==> src/rtl/wishbone_voice_regs.sv <==
`default_nettype none
// ============================================================================
// wishbone_voice_regs : Wishbone B4-classic register bank for the multi-voice
//                       synth. Per-voice parameters with shadow/commit.
// Revision: 1.0
// ============================================================================
module wishbone_voice_regs #(
  parameter int          NUM_VOICES    = 4,
  parameter logic [31:0] BASE_ADDR     = 32'h3000_0000,
  parameter bit          SHADOW        = 1'b1,
  parameter logic [15:0] I2S_DIV_RESET = 16'd32
) (
  input  logic                       wb_clk_i,
  input  logic                       wb_rst_i,
  input  logic                       wbs_stb_i,
  input  logic                       wbs_cyc_i,
  input  logic                       wbs_we_i,
  input  logic [3:0]                 wbs_sel_i,
  input  logic [31:0]                wbs_dat_i,
  input  logic [31:0]                wbs_adr_i,
  output logic                       wbs_ack_o,
  output logic                       wbs_err_o,
  output logic [31:0]                wbs_dat_o,
  output logic [32*NUM_VOICES-1:0]   divisor,
  output logic [8*NUM_VOICES-1:0]    duty,
  output logic [27*NUM_VOICES-1:0]   attack,
  output logic [27*NUM_VOICES-1:0]   decay,
  output logic [27*NUM_VOICES-1:0]   fade,
  output logic [16*NUM_VOICES-1:0]   sustain,
  output logic [18*NUM_VOICES-1:0]   cutoff,
  output logic [18*NUM_VOICES-1:0]   resonance,
  output logic [NUM_VOICES-1:0]      waveform,
  output logic [NUM_VOICES-1:0]      trigger,
  output logic [15:0]                i2s_divisor
);

  typedef struct packed {
    logic [31:0] div;
    logic [7:0]  duty;
    logic [26:0] attack;
    logic [15:0] sustain;
    logic [26:0] decay;
    logic [26:0] fade;
    logic [17:0] cutoff;
    logic [17:0] res;
  } voice_t;

  localparam logic [2:0]  NV3   = 3'(NUM_VOICES);
  localparam logic [31:0] ID_WORD = {16'h5359, 8'h00, 8'(NUM_VOICES)};

  function automatic logic [31:0] merge(input logic [31:0] old_v,
                                        input logic [31:0] new_v,
                                        input logic [3:0]  sel);
    logic [31:0] r;
    for (int b = 0; b < 4; b++)
      r[8*b +: 8] = sel[b] ? new_v[8*b +: 8] : old_v[8*b +: 8];
    return r;
  endfunction

  logic                         ack_q, ack_d, err_q, err_d;
  logic [31:0]                  dat_q, dat_d;
  logic [NUM_VOICES-1:0]        trig_q, trig_d;
  voice_t [NUM_VOICES-1:0]      sh_q, sh_d;
  logic [NUM_VOICES-1:0]        wave_sh_q, wave_sh_d;
  logic [15:0]                  i2s_q, i2s_d;
  voice_t [NUM_VOICES-1:0]      live;
  logic [NUM_VOICES-1:0]        live_wave;

  logic [2:0]  block, word;
  logic        addr_hit, is_voice, is_global, mapped, resp_ok, do_write, is_cmd, commit;
  logic [31:0] rd_val, wr_val;
  logic        unused_ok;

  assign unused_ok = &{1'b0, wbs_adr_i[1:0]};
  assign block     = wbs_adr_i[7:5];
  assign word      = wbs_adr_i[4:2];
  assign addr_hit  = (wbs_adr_i[31:8] == BASE_ADDR[31:8]);
  assign is_voice  = block < NV3;
  assign is_global = (block == 3'd7);
  assign mapped    = addr_hit && (is_voice ||
                     (is_global && !word[2] && !(wbs_we_i && word == 3'd3)));
  // Only one response per request, and a one-cycle gap before the next
  assign resp_ok   = wbs_stb_i && wbs_cyc_i && !ack_q && !err_q;
  assign ack_d     = resp_ok && mapped;
  assign err_d     = resp_ok && !mapped;
  assign do_write  = ack_d && wbs_we_i;
  assign is_cmd    = is_global && (word == 3'd1);
  assign commit    = do_write && is_cmd && wbs_sel_i[0] && wbs_dat_i[0];
  assign trig_d    = (do_write && is_cmd && wbs_sel_i[1]) ? wbs_dat_i[8 +: NUM_VOICES] : '0;
  assign dat_d     = resp_ok ? (mapped ? rd_val : 32'd0) : dat_q;

  always_comb begin
    rd_val = '0;
    if (is_global) begin
      case (word)
        3'd0:    rd_val = 32'(wave_sh_q);
        3'd2:    rd_val = {16'd0, i2s_q};
        3'd3:    rd_val = ID_WORD;
        default: rd_val = '0;
      endcase
    end else begin
      for (int v = 0; v < NUM_VOICES; v++) begin
        if (block == 3'(v)) begin
          case (word)
            3'd0:    rd_val = sh_q[v].div;
            3'd1:    rd_val = 32'(sh_q[v].duty);
            3'd2:    rd_val = 32'(sh_q[v].attack);
            3'd3:    rd_val = 32'(sh_q[v].sustain);
            3'd4:    rd_val = 32'(sh_q[v].decay);
            3'd5:    rd_val = 32'(sh_q[v].fade);
            3'd6:    rd_val = 32'(sh_q[v].cutoff);
            default: rd_val = 32'(sh_q[v].res);
          endcase
        end
      end
    end
  end

  // Byte-merge against the current value, then keep only implemented bits
  assign wr_val = merge(rd_val, wbs_dat_i, wbs_sel_i);

  always_comb begin
    sh_d      = sh_q;
    wave_sh_d = wave_sh_q;
    i2s_d     = i2s_q;
    if (do_write) begin
      if (is_global) begin
        if (word == 3'd0) wave_sh_d = wr_val[NUM_VOICES-1:0];
        if (word == 3'd2) i2s_d     = wr_val[15:0];
      end else begin
        for (int v = 0; v < NUM_VOICES; v++) begin
          if (block == 3'(v)) begin
            case (word)
              3'd0:    sh_d[v].div     = wr_val;
              3'd1:    sh_d[v].duty    = wr_val[7:0];
              3'd2:    sh_d[v].attack  = wr_val[26:0];
              3'd3:    sh_d[v].sustain = wr_val[15:0];
              3'd4:    sh_d[v].decay   = wr_val[26:0];
              3'd5:    sh_d[v].fade    = wr_val[26:0];
              3'd6:    sh_d[v].cutoff  = wr_val[17:0];
              default: sh_d[v].res     = wr_val[17:0];
            endcase
          end
        end
      end
    end
  end

  always_ff @(posedge wb_clk_i or posedge wb_rst_i) begin
    if (wb_rst_i) begin
      ack_q     <= 1'b0;
      err_q     <= 1'b0;
      dat_q     <= '0;
      trig_q    <= '0;
      sh_q      <= '0;
      wave_sh_q <= '0;
      i2s_q     <= I2S_DIV_RESET;
    end else begin
      ack_q     <= ack_d;
      err_q     <= err_d;
      dat_q     <= dat_d;
      trig_q    <= trig_d;
      sh_q      <= sh_d;
      wave_sh_q <= wave_sh_d;
      i2s_q     <= i2s_d;
    end
  end

  if (SHADOW) begin : g_shadow
    voice_t [NUM_VOICES-1:0] out_q, out_d;
    logic [NUM_VOICES-1:0]   wave_out_q, wave_out_d;

    always_comb begin
      out_d      = out_q;
      wave_out_d = wave_out_q;
      if (commit) begin
        out_d      = sh_q;
        wave_out_d = wave_sh_q;
      end
    end

    always_ff @(posedge wb_clk_i or posedge wb_rst_i) begin
      if (wb_rst_i) begin
        out_q      <= '0;
        wave_out_q <= '0;
      end else begin
        out_q      <= out_d;
        wave_out_q <= wave_out_d;
      end
    end

    assign live      = out_q;
    assign live_wave = wave_out_q;
  end else begin : g_direct
    assign live      = sh_q;
    assign live_wave = wave_sh_q;
  end

  for (genvar v = 0; v < NUM_VOICES; v++) begin : g_port
    assign divisor[32*v +: 32]   = live[v].div;
    assign duty[8*v +: 8]        = live[v].duty;
    assign attack[27*v +: 27]    = live[v].attack;
    assign decay[27*v +: 27]     = live[v].decay;
    assign fade[27*v +: 27]      = live[v].fade;
    assign sustain[16*v +: 16]   = live[v].sustain;
    assign cutoff[18*v +: 18]    = live[v].cutoff;
    assign resonance[18*v +: 18] = live[v].res;
  end

  assign waveform    = live_wave;
  assign trigger     = trig_q;
  assign i2s_divisor = i2s_q;
  assign wbs_ack_o   = ack_q;
  assign wbs_err_o   = err_q;
  assign wbs_dat_o   = dat_q;

endmodule
`default_nettype wire

==> config.mk <==
export PLATFORM = ihp-sg13g2
export DESIGN_NAME = wishbone_voice_regs
export DESIGN_NICKNAME = d
export VERILOG_FILES = /design/src/rtl/wishbone_voice_regs.sv
export SDC_FILE = /design/constraint.sdc
export NUM_CORES = 2
export LEC_CHECK = 0
export ABC_CLOCK_PERIOD_IN_PS = 49500
export BUFFER_PORTS_ARGS = -buffer_cell sg13g2_buf_4
export CAP_MARGIN = 20
export CORE_MARGIN = 24
export CORE_UTILIZATION = 45
export DETAILED_ROUTE_END_ITERATION = 6
export PLACE_DENSITY = 0.66
export SLEW_MARGIN = 25
export SYNTH_ARGS = -nofsm -noshare
export SYNTH_HDL_FRONTEND = slang
export SYNTH_SLANG_ARGS = --single-unit
==> constraint.sdc <==
create_clock -name wb_clk_i -period 49.5 [get_ports wb_clk_i]
set_input_delay 7.425 -clock wb_clk_i [delete_from_list [all_inputs] [get_ports wb_clk_i]]
set_output_delay 7.425 -clock wb_clk_i [all_outputs]
set_load 0.05 [all_outputs]
==> qor.csv <==
metric,value,unit
wire_per_inst,50.87,um
setup_viol,0,
drv_fanout,1,
startpoint,wbs_adr_i[2],
syn_nets,5981,
synth_flop_cell,dfrbpq_1,
ys_types,37,
clk_path_buf_depth,4,
finalWirelength,367600,um
synth_area,0.1214,mm^2
dr_total_vias,52770,
ys_seq_elements,1446,
core,0.2670,mm^2
tns,0,ns
reg2reg_depth,15,
critPathLaunchType,input pin,
rsz0062_at_grt,false,
numPortBuffers,820,
violations,fanout limit,
crit_type,input pin to flop,
synthToLayoutAreaGrowth,17.61,%
cts_resized,0,
root_buffer,buf_16,
slew_headroom,45.39,%
antenna_left,0,
fp-row-count,136,
vias_per_cell,7.302,
postCtsSetupRepairBufs,0,
die_height,567.4,um
clk_pin_slew_worst_paths,0.03,ns
netlist_instances,5908,
cts_tree,done,
finalCritPeriodShare,22.54,%
leakagePower,8857,nW
start_util,45.47,%
htree_levels,5,
synth_top_area_share,58.35,%
maxCapViolCount,0,
fmax,89.64,MHz
grt_max_degree,17,
drc,0,
drtIter0Drc,4310,
n_antenna_cell,0,
synth_warnings,1,
grt_overflow,0,
hold_slack,0.2867,ns
dieArea,0.3220,mm^2
cellPowerDensity,19.13,mW/mm^2
cp_max_fo,8,
seq_area_frac_synth,58.35,%
io_pins,823,
worst-r2r-setup-slack,45.70,ns
critPathCaptureType,flop,
synth_area_leaders,"dfrbpq_1 (58%), mux2_1 (13%), nand2_1 (6.7%)",
vdd_drop_max,0.0008872,V
worstMarginPinSlew,1.369,ns
min_path_type,flop to flop,
worst_slack,38.34,ns
clock-sinks,1446,
syn_area_per_cell,20.55,um^2
outcome,finished with violations,
hold_viol_final,0,
regArea,0.07084,mm^2
grt_pass1_vias,52130,
fill_cells,13960,
postLayoutCellArea,0.1428,mm^2
dp_hpwl,297800,um
clock_latency,0.46,ns
drive_above_1_share,15.15,%
worstHoldPathCells,2,
dp_slack,38.07,ns
critical_path.endpoint,sh_q[310],
final_net_count,7290,
cts_hold_buf,0,
grt_usage,14.21,%
total_power,0.002732,W
cp_data_arrival_time,11.48,ns
postPlaceCellArea,0.1318,mm^2
grt_antenna_before_repair,0,
nWellTaps,0,
reg2reg_to,fade[41],
die_w,567.4,um
grt_pass1_wl,498700,um
place_congestion,0.5562,
drv_slew,0,
multi_input_area,0.04233,mm^2
fin_skew,0.02323,ns
numCtsBuffers,230,
drtPass1Iterations,5,
yosysTopAreaCell,dfrbpq_1,
worstPathRequired,49.82,ns
r2r-start,wbs_ack_o,
fin_crit,11.16,ns
-- how the worst min path moves through the flow --
| stage | startpoint | end | slack [ns] |
|---|---|---|---|
| final | wbs_dat_o[17] | wbs_dat_o[17] | 0.29 |
| after global routing | wbs_dat_o[15] | wbs_dat_o[15] | 0.30 |
| after global placement | wbs_dat_o[15] | wbs_dat_o[15] | 0.28 |
| after floorplan | sh_q[5] | sh_q[5] | 0.27 |
| after CTS | wbs_dat_o[15] | wbs_dat_o[15] | 0.29 |
| after detailed placement | wbs_dat_o[15] | wbs_dat_o[15] | 0.28 |
-- Yosys cell counts, types with 3 or more instances --
library cell and n:
and3_2 11, buf_8 86, and3_1 17, buf_16 5, a221oi_1 115, buf_1 151, nor2_1 131, nand3_1 88
inv_1 67, dfrbpq_1 1446, nand2_1 1122, o21ai_1 768, nor2b_1 15, or3_1 5, or4_1 5, nor4_2 3
and4_1 14, nor3_2 11, a21o_1 23, and2_1 72, nor3_1 65, or2_1 11, buf_4 192, mux4_1 28
nand3b_1 8, inv_4 3, buf_2 185, a22oi_1 152, a21oi_1 97, nand4_1 15, nand2b_1 47, mux2_1 891
nor4_1 54
-- layout make-up --
class                   instances  share of cell area (%)
clock buffers                 241                   7.656
clock inverters                 1                0.005083
multi-input cells            3772                   29.65
repair buffers               1696                   12.79
flip-flops and latches       1446                   49.61
inverters                      71                  0.2910
-- critical path, stage by stage --
cell and delay [ns]:
buf_4 0.09, buf_1 0.21, buf_1 0.27, buf_1 0.30
buf_1 0.23, buf_1 0.35, buf_1 0.34, mux4_1 0.33
mux2_1 0.23, nand2_1 0.08, nand3_1 0.12, nor4_1 0.74
buf_1 0.37, buf_1 0.27, o21ai_1 0.12
-- cell families (layout without fill, tap and decap cells) --
family | after synthesis | in the layout | share of synthesized area, %
AOI/OAI and AO/OA | 1155 | 1155 | 9.438
buffers and inverters | 690 | 2009 | 6.781
muxes | 919 | 919 | 14.20
DFF | 1446 | 1446 | 58.35
and+or+nand+nor | 1698 | 1698 | 11.23
-- stage by stage --
step,util [%],cells
after floorplan,-,5908
after global placement,49.38,6985
after detailed placement,49.38,6985
after CTS,53.48,7227
after global routing,53.48,7227
final,53.48,7227
-- power by group --
| group | switching (W) | internal [W] | total, W |
|---|---|---|---|
| clock network | 0.000363 | 0.000708 | 0.00108 |
| logic | 0.0000580 | 0.0000177 | 0.0000767 |
| registers | 0.0000000131 | 0.00158 | 0.00158 |
-- layer usage --
layer	global-route usage (%)	wire (um)	part of all wire, %
Metal2	31.13	163500	44
Metal3	24.71	176400	48
Metal4	1.534	25920	7.1
Metal5	0.1246	1756	0.48
-- flip-flops by register name, indices dropped and copies added, names as in the netlist --
| signal | count |
|---|---|
| sh_q | 692 |
| divisor | 128 |
| attack | 108 |
| decay | 108 |
| fade | 108 |
| cutoff | 72 |
| resonance | 72 |
| sustain | 64 |
| duty | 32 |
| wbs_dat_o | 32 |
| i2s_divisor | 16 |
| trigger | 4 |
| wave_sh_q | 4 |
| waveform | 4 |
| wbs_ack_o | 1 |
| wbs_err_o | 1 |
-- placed cells by master (no fill, tap or decap) --
cell type  Yosys  layout
nand3b_1       8       8
nand2_2        1       1
nand2b_1      47      47
nor3_1        65      65
buf_16         5     241
nand2_1     1122    1122
a22oi_1      152     152
or2_1         11      11
and3_2        11      11
dfrbpq_1    1446    1446
nor2b_1       15      15
and2_1        72      72
and4_1        14      14
buf_1        151     876
o21ai_1      768     768
nor4_1        54      54
or4_1          5       5
a21oi_1       97      97
nor4_2         3       3
mux2_1       891     891
inv_1         67      67
nand4_1       15      15
a21o_1        23      23
or3_1          5       5
a221oi_1     115     115
nand3_1       88      88
nor2_2         2       2
nor2_1       131     131
nand2b_2       1       1
and3_1        17      17
buf_4        192     820
inv_2          0       1
mux4_1        28      28
nor3_2        11      11
inv_8          1       1
inv_4          3       3
Power figures use the tool's default switching activity.
